===== src/rtl/alarm_clock_pkg.sv =====
// alarm_clock_pkg
// Shared types and helpers for the alarm clock blocks.
//   state_e      : key controller FSM states
//   TIMEOUT_S_DEF: default inactivity timeout in one_second ticks
//   BCD_W        : width of one BCD digit
//   hhmm_valid() : true when a {H1,H0,M1,M0} BCD value is a legal 24h time
//                  (also used by the time counter)
package alarm_clock_pkg;

    typedef enum logic [1:0] {
        SHOW_TIME  = 2'd0,
        KEY_ENTRY  = 2'd1,
        SHOW_ALARM = 2'd2
    } state_e;

    localparam int TIMEOUT_S_DEF = 10;
    localparam int BCD_W         = 4;

    function automatic logic hhmm_valid(input logic [4*BCD_W-1:0] t);
        logic [BCD_W-1:0] h1, h0, m1, m0;
        logic digits_ok, hours_ok, mins_ok;
        h1 = t[15:12];
        h0 = t[11:8];
        m1 = t[7:4];
        m0 = t[3:0];
        digits_ok = (h1 <= 4'd9) && (h0 <= 4'd9) && (m1 <= 4'd9) && (m0 <= 4'd9);
        // 00..19 any units digit, 20..23 only units 0..3
        hours_ok  = (h1 < 4'd2) || ((h1 == 4'd2) && (h0 <= 4'd3));
        mins_ok   = (m1 <= 4'd5);
        return digits_ok && hours_ok && mins_ok;
    endfunction

endpackage


===== src/rtl/alarm_key_shift_reg.sv =====
// alarm_key_shift_reg
// Four-digit BCD shift buffer holding the value being keyed in.
//   clock_i  : system clock
//   reset_i  : synchronous active-high reset, clears the buffer
//   clear_i  : synchronous clear
//   shift_i  : shift digit_i into the low digit, oldest digit drops off
//   digit_i  : BCD digit to shift in
//   value_o  : buffer contents {H1,H0,M1,M0}
// When clear_i and shift_i are both high the result is {0,0,0,digit_i}, so a
// digit arriving the cycle after a load starts a fresh entry.
module alarm_key_shift_reg
    import alarm_clock_pkg::*;
(
    input  logic                 clock_i,
    input  logic                 reset_i,
    input  logic                 clear_i,
    input  logic                 shift_i,
    input  logic [BCD_W-1:0]     digit_i,
    output logic [4*BCD_W-1:0]   value_o
);

    logic [4*BCD_W-1:0] value_q, value_d, base;

    always_comb begin
        base    = clear_i ? '0 : value_q;
        value_d = base;
        if (shift_i) begin
            value_d = {base[3*BCD_W-1:0], digit_i};
        end
    end

    always_ff @(posedge clock_i) begin
        if (reset_i) begin
            value_q <= '0;
        end else begin
            value_q <= value_d;
        end
    end

    assign value_o = value_q;

endmodule


===== src/rtl/alarm_key_controller.sv =====
// alarm_key_controller
// Keypad entry controller: assembles BCD digits into HH:MM and issues
// one-cycle load strobes to the alarm register / time counter.
//   clock_i, reset_i   : clock, synchronous active-high reset
//   one_second_i       : one-cycle time base tick
//   key_i, key_valid_i : keypad code and its strobe (0..9 are digits)
//   alarm_button_i     : level, synchronized
//   time_button_i      : level, synchronized
//   new_time_o         : entered value {H1,H0,M1,M0}
//   load_alarm_o       : strobe, alarm register captures new_time_o
//   load_time_o        : strobe, time counter captures new_time_o
//   show_alarm_o       : display selects stored alarm time
//   show_new_time_o    : display selects new_time_o
//   entry_error_o      : strobe, load rejected by range check
// Optional feature: define ALARM_KEY_RANGE_CHECK_EN to reject out-of-range
// HH:MM values on load; otherwise values load unchecked and entry_error_o
// stays 0.
module alarm_key_controller
    import alarm_clock_pkg::*;
#(
    parameter int TIMEOUT_S = TIMEOUT_S_DEF
) (
    input  logic        clock_i,
    input  logic        reset_i,
    input  logic        one_second_i,
    input  logic [3:0]  key_i,
    input  logic        key_valid_i,
    input  logic        alarm_button_i,
    input  logic        time_button_i,
    output logic [15:0] new_time_o,
    output logic        load_alarm_o,
    output logic        load_time_o,
    output logic        show_alarm_o,
    output logic        show_new_time_o,
    output logic        entry_error_o
);

    localparam int CNT_W = $clog2(TIMEOUT_S + 1);
    localparam logic [CNT_W-1:0] CNT_LAST = CNT_W'(TIMEOUT_S - 1);

    state_e           state_q;
    logic [CNT_W-1:0] cnt_q;
    logic             load_alarm_q, load_time_q, entry_error_q;
    logic             show_alarm_q, show_new_time_q;

    logic             digit_ok, digit_accept, buf_clear, range_ok, any_button;

    assign digit_ok   = key_valid_i && (key_i <= 4'd9);
    assign any_button = alarm_button_i || time_button_i;

    // Buttons beat digits: in SHOW_TIME only alarm_button matters, in
    // KEY_ENTRY either button discards a same-cycle digit.
    always_comb begin
        digit_accept = 1'b0;
        case (state_q)
            SHOW_TIME: digit_accept = digit_ok && !alarm_button_i;
            KEY_ENTRY: digit_accept = digit_ok && !any_button;
            default:   digit_accept = 1'b0;
        endcase
    end

    // The buffer is held clear throughout SHOW_TIME; since the load edge
    // leaves the FSM in SHOW_TIME, the value survives the strobe cycle and
    // clears at the following edge.
    assign buf_clear = (state_q == SHOW_TIME);

`ifdef ALARM_KEY_RANGE_CHECK_EN
    assign range_ok = hhmm_valid(new_time_o);
`else
    assign range_ok = 1'b1;
`endif

    alarm_key_shift_reg u_shift (
        .clock_i (clock_i),
        .reset_i (reset_i),
        .clear_i (buf_clear),
        .shift_i (digit_accept),
        .digit_i (key_i),
        .value_o (new_time_o)
    );

    always_ff @(posedge clock_i) begin
        if (reset_i) begin
            state_q         <= SHOW_TIME;
            cnt_q           <= '0;
            load_alarm_q    <= 1'b0;
            load_time_q     <= 1'b0;
            entry_error_q   <= 1'b0;
            show_alarm_q    <= 1'b0;
            show_new_time_q <= 1'b0;
        end else begin
            load_alarm_q  <= 1'b0;
            load_time_q   <= 1'b0;
            entry_error_q <= 1'b0;
            case (state_q)
                SHOW_TIME: begin
                    cnt_q <= '0;
                    if (alarm_button_i) begin
                        state_q      <= SHOW_ALARM;
                        show_alarm_q <= 1'b1;
                    end else if (digit_accept) begin
                        state_q         <= KEY_ENTRY;
                        show_new_time_q <= 1'b1;
                    end
                end
                KEY_ENTRY: begin
                    if (any_button) begin
                        state_q         <= SHOW_TIME;
                        show_new_time_q <= 1'b0;
                        cnt_q           <= '0;
                        if (range_ok) begin
                            // time_button wins when both are pressed
                            load_time_q  <= time_button_i;
                            load_alarm_q <= !time_button_i;
                        end else begin
                            entry_error_q <= 1'b1;
                        end
                    end else if (digit_accept) begin
                        cnt_q <= '0;
                    end else if (one_second_i) begin
                        if (cnt_q == CNT_LAST) begin
                            state_q         <= SHOW_TIME;
                            show_new_time_q <= 1'b0;
                            cnt_q           <= '0;
                        end else begin
                            cnt_q <= cnt_q + 1'b1;
                        end
                    end
                end
                SHOW_ALARM: begin
                    if (!alarm_button_i) begin
                        state_q      <= SHOW_TIME;
                        show_alarm_q <= 1'b0;
                        cnt_q        <= '0;
                    end else if (one_second_i) begin
                        if (cnt_q == CNT_LAST) begin
                            state_q      <= SHOW_TIME;
                            show_alarm_q <= 1'b0;
                            cnt_q        <= '0;
                        end else begin
                            cnt_q <= cnt_q + 1'b1;
                        end
                    end
                end
                default: begin
                    state_q         <= SHOW_TIME;
                    cnt_q           <= '0;
                    show_alarm_q    <= 1'b0;
                    show_new_time_q <= 1'b0;
                end
            endcase
        end
    end

    assign load_alarm_o    = load_alarm_q;
    assign load_time_o     = load_time_q;
    assign entry_error_o   = entry_error_q;
    assign show_alarm_o    = show_alarm_q;
    assign show_new_time_o = show_new_time_q;

endmodule


===== config.mk =====
export PLATFORM = ihp-sg13g2
export DESIGN_NAME = alarm_key_controller
export DESIGN_NICKNAME = d
export VERILOG_FILES = /design/src/rtl/alarm_clock_pkg.sv /design/src/rtl/alarm_key_shift_reg.sv /design/src/rtl/alarm_key_controller.sv
export SDC_FILE = /design/constraint.sdc
export NUM_CORES = 1
export LEC_CHECK = 0
export CORE_MARGIN = 18
export CORE_UTILIZATION = 45
export CTS_CLUSTER_DIAMETER = 50
export DETAILED_ROUTE_END_ITERATION = 10
export DONT_BUFFER_PORTS = 1
export GPL_TIMING_DRIVEN = 1
export HOLD_SLACK_MARGIN = 0.05
export PLACE_DENSITY_LB_ADDON = 0.12
export SETUP_SLACK_MARGIN = 0.05
export SLEW_MARGIN = 25
export SYNTH_ARGS = -nofsm -noshare
export SYNTH_HDL_FRONTEND = slang
export SYNTH_SLANG_ARGS = --single-unit

===== constraint.sdc =====
create_clock -name clock_i -period 1 [get_ports clock_i]
set_input_delay 0.15 -clock clock_i [delete_from_list [all_inputs] [get_ports clock_i]]
set_output_delay 0.15 -clock clock_i [all_outputs]
set_load 0.01 [all_outputs]

==> results_dict.tcl, run 1 <==
set metrics [dict create \
    swShare_pct 15.3 \
    cap_violations 0 \
    slew_viol_final 0 \
    p_leak_nw 137 \
    dpl_cell_area_sq_mm 0.00248 \
    io_buffers 0 \
    slew_headroom_pct 91.1 \
    critPathArrivalTime_ns 0.97 \
    die_h_um 107 \
    grt_pass1_vias 984 \
    core_area_sq_mm 0.00480 \
    ir_worst_vdd_mv 7.30 \
    avgSynthCellArea_sq_um 18.9 \
    setup_viol 0 \
    finalSetupTns_ns 0 \
    antenna_found_initial 0 \
    seq_area_frac_synth_pct 56.3 \
    rows 18 \
    cts_root_buf "buf_4" \
    max_freq_ghz 1.10 \
    clk_latency_ns 0.19 \
    fin_crit_sh_pct 90.7 \
    clkTransAtPathRegs_ns 0.05 \
    dieArea_sq_mm 0.0114 \
    mostFrequentLayoutCells "26 x tiehi, 23 x dfrbpq_1, 14 x buf_1" \
    io_pins 31 \
    finalHoldViolations 0 \
    clock_path_buffers 2 \
    p_int_mw 1.69 \
    synthCells 120 \
    cts_sinks 26 \
    numCtsBuffers 5 \
    fin_hold_ws_ns 0.0629 \
    final_common_cell "tiehi" \
    period_minus_slack_ns 0.907 \
    drtAntennaViolNets 0 \
    fp.dieW_um 107 \
    critPathCaptureType "flop" \
    drive_gt1_share_pct 15.3 \
    totalWireLength_um 3970 \
    switching_power_mw 0.305 \
    synth_seq_cells 26 \
    worstSetupStartpointType "flop" \
    grt_start_max_net_pins 10 \
    tightestPinTransition_ns 0.223 \
    place_ws_ns 0.0443 \
    grt_pass1_wl_um 6300 \
    synth_top_cell_by_area "dfrbpq_1" \
    cts_tree "done" \
    overflow 0 \
    synth_top_area_share_pct 56.3 \
    start_util_pct 47.1 \
    required_ns 1.06 \
    synth_cell_types 25 \
    power_mw 1.99 \
    area_growth_pct 24.2 \
    grt_setup_unrepaired "true" \
    min_from "key_i[2]" \
    viasPerCell 5.39 \
    drt_iter0_markers 46 \
    dp_hpwl_um 2960 \
    path_class "flop to flop" \
    synth.area.top_cells "dfrbpq_1 56%, mux2_1 9.6%, and2_1 4.8%, nand2b_1 4.4%, nand3_1 3.6%" \
    syn_area_sq_mm 0.00226 \
    first_pass_iters 4 \
    min_path_type "primary input to flop" \
    p_seq_share_pct 72.3 \
    status "finished clean" \
    final_cell_area_sq_mm 0.00281 \
    critPathMaxFanout 4 \
    clockPowerShare_pct 20.6 \
    pwr-share-comb_pct 7.1 \
    tap_cells 0 \
    critPathLaunch "state_q[1]$_SDFFE_PP0P_" \
    drc_errors 0 \
    p_per_area_mw_per_mm2 709 \
    yosysWarnings 1 \
    antenna_cells 0 \
    grt_use_total_pct 5.14 \
    r2r-start "state_q[1]$_SDFFE_PP0P_" \
    finalClockSkew_ns 0.00532 \
    vias 916 \
    setup_slack_ns 0.0932 \
    wire_per_inst_um 23.3 \
    nets 180 \
    cts_max_level 2 \
    place.gp.congestion 0.500 \
    drv_fanout 0 \
]
## synthesized netlist by cell type
cell,instances
inv_1,4
nor3_1,6
nor2_1,3
nor2b_1,2
a21oi_1,4
a21o_1,1
and3_1,1
tiehi,1
o21ai_1,8
a221oi_1,1
mux2_1,12
tielo,1
buf_4,2
nand3_1,9
or3_1,1
nand2b_1,11
nor4_1,4
and2_1,12
xnor2_1,1
and4_1,1
nand2_1,2
buf_1,3
dfrbpq_1,26
a22oi_1,2
xor2_1,2
## per-layer routing
| metal | wire, um | up-vias | track usage (%) |
|---|---|---|---|
| Metal5 | 0 | - | 0 |
| Metal4 | 60 | 0 | 0 |
| Metal3 | 1740 | 11 | 8.37 |
| Metal2 | 2160 | 393 | 12.7 |
| Metal1 | - | 512 | - |
## power groups by stage
stage / sequential, mW / combinational (mW) / clock, mW
4_1_cts: 1.44 / 0.113 / 0.430
3_5_place_dp: 1.46 / 0.103 / 0
5_1_grt: 1.44 / 0.157 / 0.469
6_report: 1.44 / 0.141 / 0.410
2_1_floorplan: 1.46 / 0.0812 / 0
3_3_place_gp: 1.46 / 0.101 / 0
## logic make-up (layout without fill, tap and decap cells)
family,Yosys count,in the layout,synth area share [%]
buffers and inverters,9,34,3.21
XOR/XNOR,3,3,1.92
AND/OR/NAND/NOR,52,52,21.3
multiplexers,12,12,9.62
other,2,27,0.642
flip-flops,26,26,56.3
AO/OA/AOI/OAI,16,16,6.97
## through the flow
step / cells / utilization (%)
after detailed placement: 150 / 51.7
final: 170 / 58.5
after global placement: 150 / 51.7
after CTS: 161 / 54.5
after floorplan: 145 / -
after global routing: 170 / 58.5
## state kept, by name, indices dropped and copies added (netlist names)
name and flops:
load_alarm_o 1, load_time_o 1, state_q 2, cnt_q 4, show_alarm_o 1, u_shift.value_o 16, show_new_time_o 1
## worst max-delay path, cell delays in order, from the launching register on
cell and delay (ns):
dfrbpq_2 0.21, buf_8 0.08, nand2b_2 0.11, nor3_2 0.10, a22oi_1 0.07, buf_4 0.10
nor4_2 0.10
## repair_timing
item / in CTS / in global routing
setup endpoints to repair: 16 / 21
hold endpoints to repair: 8 / 0
pin swaps: 3 / 6
setup buffers: 2 / 9
gates resized for setup: 1 / 20
hold buffers: 2 / 0
## path summary, 6_finish.rpt
kind              slack [ns]  cells after the start                            end
hold / removal          0.06                      2  u_shift.value_o[2]$_SDFF_PP0_
setup / recovery        0.09                      6            cnt_q[1]$_SDFF_PP0_
hold reg to reg         0.34                      2  u_shift.value_o[0]$_SDFF_PP0_
setup reg to reg        0.09                      6            cnt_q[1]$_SDFF_PP0_
## layout make-up
class,instances,area [sq um]
clock inverters,2,10.9
flip-flops and latches,26,1280
tie cells,27,196
multi-input cells,83,973
repair buffers,23,258
fillers,265,1990
clock buffers,5,72.6
inverters,4,21.8
No activity file was read; power rests on OpenSTA's default activity.
==> run 2, diff against run 1 <==
--- a/config.mk
+++ b/config.mk
@@ -8,13 +8,14 @@
 export CORE_MARGIN = 18
 export CORE_UTILIZATION = 45
 export CTS_CLUSTER_DIAMETER = 50
+export CTS_CLUSTER_SIZE = 8
 export DETAILED_ROUTE_END_ITERATION = 10
 export DONT_BUFFER_PORTS = 1
 export GPL_TIMING_DRIVEN = 1
 export HOLD_SLACK_MARGIN = 0.05
 export PLACE_DENSITY_LB_ADDON = 0.12
 export SETUP_SLACK_MARGIN = 0.05
-export SLEW_MARGIN = 25
+export SLEW_MARGIN = 20
 export SYNTH_ARGS = -nofsm -noshare
 export SYNTH_HDL_FRONTEND = slang
 export SYNTH_SLANG_ARGS = --single-unit
==> constraint.sdc (replaced) <==
create_clock -name clock_i -period 1.1 [get_ports clock_i]
set_input_delay 0.165 -clock clock_i [delete_from_list [all_inputs] [get_ports clock_i]]
set_output_delay 0.165 -clock clock_i [all_outputs]
set_load 0.01 [all_outputs]
==> run 2 against run 1 <==
Net effect:
- worst hold slack gained 0.010 ns
- global-route usage shrank 0.20 points
- register-to-register slack gained 0.03 ns
- clock-buffer cell count is the same
- setup slack gained 0.029 ns
- sequential share of layout area grew 3.2 points
- die area is the same
- non-clock buffer count shrank 13
- combinational power shrank 26%
- critical path type unchanged
- critical endpoint unchanged
- largest cell class unchanged
==> results_dict.tcl, run 2 (synthesis results as in run 1) <==
set metrics [dict create \
    setup_slack_ns 0.122 \
    viasPerCell 5.65 \
    cts_tree "done" \
    crit_chain "buf_1 > nand2b_1 > nor3_2 > a22oi_1 > nor4_1" \
    min_path_type "primary input to flop" \
    start_util_pct 47.1 \
    grt_start_max_net_pins 10 \
    critPathCaptureType "flop" \
    setup_viol 0 \
    finalSetupTns_ns 0 \
    drc_errors 0 \
    swShare_pct 14.8 \
    place_ws_ns 0.101 \
    cts_root_buf "buf_4" \
    power_mw 1.78 \
    p_seq_share_pct 73.5 \
    switching_power_mw 0.264 \
    p_int_mw 1.52 \
    io_buffers 0 \
    utilization_pct 54.5 \
    postCtsSetupRepairBufs 0 \
    ir_worst_vdd_mv 2.40 \
    overflow 0 \
    required_ns 1.16 \
    tightestPinTransition_ns 0.190 \
    finalClockSkew_ns 0.00427 \
    grt_use_total_pct 4.94 \
    largest_register_ffs 16 \
    numCtsBuffers 5 \
    core_area_sq_mm 0.00480 \
    drv_fanout 0 \
    io_pins 31 \
    path_class "flop to flop" \
    grt_pass1_wl_um 5850 \
    critPathArrivalTime_ns 1.03 \
    max_stage_delay_ns 0.20 \
    dieArea_sq_mm 0.0114 \
    path_buf_inv 1 \
    fin_crit_sh_pct 88.9 \
    final_cell_area_sq_mm 0.00262 \
    seq_area_sq_mm 0.00128 \
    clockPowerShare_pct 20.6 \
    clkTransAtPathRegs_ns 0.05 \
    grt_pass1_vias 910 \
    drtAntennaViolNets 0 \
    multi_input_area_sq_um 924 \
    area_growth_pct 15.6 \
    dpl_cell_area_sq_mm 0.00247 \
    worstSetupStartpointType "flop" \
    critPathSlowestCell "dfrbpq_1" \
    critPathMaxFanout 4 \
    finalHoldViolations 0 \
    die_h_um 107 \
    grt_setup_unrepaired "true" \
    fp.dieW_um 107 \
    path_delay_family "simple AND/OR/NAND/NOR gates" \
    clk_latency_ns 0.19 \
    totalWireLength_um 3720 \
    vias 887 \
    drt_iter0_markers 56 \
    dp_hpwl_um 2920 \
    slew_headroom_pct 92.4 \
    antenna_cells 0 \
    cts_max_level 2 \
    nets 167 \
    wire_per_inst_um 23.7 \
    status "finished clean" \
    tap_cells 0 \
    p_leak_nw 147 \
    cap_violations 0 \
    p_per_area_mw_per_mm2 680 \
    rows 18 \
    place.gp.congestion 0.505 \
    max_freq_ghz 1.02 \
    drive_gt1_share_pct 7.64 \
    cts_sinks 26 \
    final_common_cell "tiehi" \
    first_pass_iters 4 \
    pwr-share-comb_pct 5.9 \
    fill_cells 267 \
    period_minus_slack_ns 0.978 \
    mostFrequentLayoutCells "26 x tiehi, 25 x dfrbpq_1, 12 x mux2_1, 12 x and2_1, 11 x nand2b_1" \
    slew_viol_final 0 \
    clock_path_buffers 2 \
    antenna_found_initial 0 \
]
[run 2: final timing paths]
path / slack (ns) / cells after the start / to / from
worst min register to register: 0.34 / 2 / u_shift.value_o[3]$_SDFF_PP0_ / u_shift.value_o[3]$_SDFF_PP0_
worst max-delay path: 0.12 / 5 / cnt_q[1]$_SDFF_PP0_ / state_q[1]$_SDFFE_PP0P_
worst max register to register: 0.12 / 5 / cnt_q[1]$_SDFF_PP0_ / state_q[1]$_SDFFE_PP0P_
worst min-delay path: 0.07 / 2 / u_shift.value_o[3]$_SDFF_PP0_ / key_i[3]
[run 2: per-layer routing]
layer	routed length (um)	vias to the layer above	global-route usage (%)
Metal1	-	483	-
Metal2	1910	380	12.4
Metal3	1690	24	7.88
Metal4	120	0	0
Metal5	0	-	0
[run 2: repair_timing]
item,CTS,global route
gates resized for setup,0,6
hold endpoints to repair,8,0
hold buffers,2,0
endpoints found under the setup margin,0,19
[run 2: power groups by stage]
stage                     clock (mW)  sequential, mW  combinational (mW)
after global placement             0            1.33              0.0905
after global routing           0.426            1.31               0.118
final                          0.367            1.31               0.104
after CTS                      0.387            1.31              0.0987
after detailed placement           0            1.33              0.0917
after floorplan                    0            1.32              0.0738
[run 2: cell type report]
class | instances | area share, %
Clock buffer | 5 | 2.77
Clock inverter | 2 | 0.416
Inverter | 4 | 0.832
Multi-Input combinational cell | 83 | 35.3
Sequential cell | 26 | 48.8
Tie cell | 27 | 7.49
Timing Repair Buffer | 10 | 4.44
[run 2: through the flow]
step / instances / hold slack (ns)
floorplan: 145 / 0.226
global placement: 148 / 0.229
detailed placement: 148 / 0.231
CTS: 157 / 0.0651
global route: 157 / 0.0669
finish: 157 / 0.0731
==> run 3, diff against run 2 <==
--- a/config.mk
+++ b/config.mk
@@ -6,7 +6,7 @@
 export NUM_CORES = 1
 export LEC_CHECK = 0
 export CORE_MARGIN = 18
-export CORE_UTILIZATION = 45
+export CORE_UTILIZATION = 55
 export CTS_CLUSTER_DIAMETER = 50
 export CTS_CLUSTER_SIZE = 8
 export DETAILED_ROUTE_END_ITERATION = 10
==> run 3 against run 2 <==
Net effect:
- clock-buffer cell count is the same
- via count grew 3.8%
- sequential share of layout area grew 0.30 points
- critical path depth is the same
- final cell count grew 1.9%
- fmax grew 0.84%
- sequential cell count is the same
- first-iteration DRC count shrank 14%
- design area shrank 0.76%
- register-to-register slack is essentially flat
- largest cell class unchanged
==> results_dict.tcl, run 3 (synthesis results as in run 1) <==
set metrics [dict create \
    grt_setup_unrepaired "false" \
    mostFrequentLayoutCells "26 x dfrbpq_1, 26 x tiehi, 12 x mux2_1, 12 x and2_1, 11 x buf_2" \
    path_delay_family "simple AND/OR/NAND/NOR gates" \
    dpl_cell_area_sq_mm 0.00246 \
    tightestPinTransition_ns 0.191 \
    critPathArrivalTime_ns 1.05 \
    drive_gt1_share_pct 7.50 \
    route.metal3.wl_um 1770 \
    fp.dieW_um 100 \
    power_mw 1.69 \
    start_util_pct 58.6 \
    drt_iter0_markers 48 \
    core_area_sq_mm 0.00386 \
    nets 170 \
    holdPathEnd "u_shift.value_o[2]$_SDFF_PP0_" \
    drtAntennaViolNets 0 \
    crit_chain "a21oi_1 > nand3_1 > buf_2 > mux2_1 > and2_1" \
    final_cell_area_sq_mm 0.00260 \
    utilization_pct 67.2 \
    r2r-start "state_q[0]$_SDFFE_PP0P_" \
    wl_metal4_um 84 \
    rr_endpoint "u_shift.value_o[13]$_SDFFE_PP0P_" \
    cts_tree "done" \
    switching_power_mw 0.258 \
    drv_fanout 0 \
    clockPowerShare_pct 16.8 \
    swShare_pct 15.3 \
    period_minus_slack_ns 0.970 \
    grt_start_max_net_pins 10 \
    clk_latency_ns 0.20 \
    p_per_area_mw_per_mm2 650 \
    first_pass_iters 4 \
    wire_per_inst_um 23.0 \
    finalHoldViolations 0 \
    rows 16 \
    numCtsBuffers 5 \
    postCtsSetupRepairBufs 0 \
    critPathCaptureType "flop" \
    p_int_mw 1.43 \
    holdPathStages 2 \
    area_growth_pct 14.8 \
    critPathSlowestCell "dfrbpq_1" \
    place.gp.congestion 0.517 \
    vias 921 \
    r2r_cells 5 \
    path_class "flop to flop" \
    die_h_um 100 \
    path_buf_inv 1 \
    cts_sinks 26 \
    ff2ff_setup_slack_ns 0.13 \
    p_leak_nw 91.2 \
    io_buffers 0 \
    min_from "key_i[2]" \
    dieArea_sq_mm 0.0100 \
    clkTransAtPathRegs_ns 0.08 \
    status "finished clean" \
    io_pins 31 \
    wl_metal2_um 1830 \
    min_path_type "primary input to flop" \
    place_ws_ns 0.112 \
    pwr-share-comb_pct 6.4 \
    finalSetupTns_ns 0 \
    required_ns 1.18 \
    worstSetupStartpointType "flop" \
    max_freq_ghz 1.03 \
    antenna_cells 0 \
    antenna_found_initial 0 \
    drc_errors 0 \
    dp_hpwl_um 2800 \
    cts_max_level 2 \
    fin_crit_sh_pct 88.1 \
    largest_register_ffs 16 \
    cap_violations 0 \
    max_stage_delay_ns 0.20 \
    grt_pass1_wl_um 5910 \
    grt_use_total_pct 5.61 \
    p_seq_share_pct 76.8 \
    totalWireLength_um 3690 \
    ir_worst_vdd_mv 4.32 \
    viasPerCell 5.76 \
    clock_path_buffers 2 \
    setup_viol 0 \
    grt_pass1_vias 971 \
    tap_cells 0 \
    setup_slack_ns 0.130 \
    slew_viol_final 0 \
    finalClockSkew_ns 0.00822 \
    critPathMaxFanout 5 \
    slew_headroom_pct 92.4 \
    cts_root_buf "buf_2" \
    overflow 0 \
]
[run 3: cell types whose count changed in the layout (fill, tap and decap cells not counted), sizes merged]
cell / previous run / this run
buf: 13 / 14
dlygate4sd3: 2 / 4
[run 3: layout make-up]
type,count,area (sq um)
clock buffer,5,45.4
clock inverter,2,10.9
fill,188,1260
inverter,4,21.8
multi-input combinational,83,907
sequential,26,1270
tie,27,196
timing repair buffer,13,142
[run 3: metrics by stage]
stage,hold WS [ns],std cells
after CTS,0.0604,158
after detailed placement,0.231,149
after global routing,0.0516,160
final,0.0657,160
after floorplan,0.226,145
after global placement,0.229,149
[run 3: per-layer routing]
layer / GRT usage, % / up-vias / share of wire [%]
Metal2: 13.8 / 415 / 50
Metal1: - / 487 / -
Metal3: 9.16 / 19 / 48
Metal5: 0 / - / 0
Metal4: 0 / 0 / 2.3
[run 3: worst max path at each step]
stage / from / end / slack (ns) / cells past startpoint
detailed placement: key_valid_i / u_shift.value_o[14]$_SDFFE_PP0P_ / 0.11 / 5
finish: state_q[0]$_SDFFE_PP0P_ / u_shift.value_o[13]$_SDFFE_PP0P_ / 0.13 / 5
floorplan: key_i[1] / u_shift.value_o[4]$_SDFF_PP0_ / 0.20 / 5
global route: state_q[0]$_SDFFE_PP0P_ / u_shift.value_o[13]$_SDFFE_PP0P_ / 0.04 / 5
CTS: state_q[0]$_SDFFE_PP0P_ / u_shift.value_o[13]$_SDFFE_PP0P_ / 0.11 / 5
global placement: key_valid_i / u_shift.value_o[13]$_SDFFE_PP0P_ / 0.14 / 5
[run 3: power groups by stage]
stage / Clock (mW) / Combinational (mW) / Sequential, mW
floorplan: 0 / 0.0738 / 1.32
global placement: 0 / 0.0868 / 1.32
detailed placement: 0 / 0.0885 / 1.32
CTS: 0.295 / 0.0962 / 1.30
global route: 0.330 / 0.121 / 1.29
finish: 0.284 / 0.108 / 1.30
[run 3: repair_timing]
item | in CTS | in global routing
hold buffers | 2 | 2
setup endpoints to repair | 0 | 19
hold endpoints to repair | 8 | 2
gates resized for setup | 0 | 7
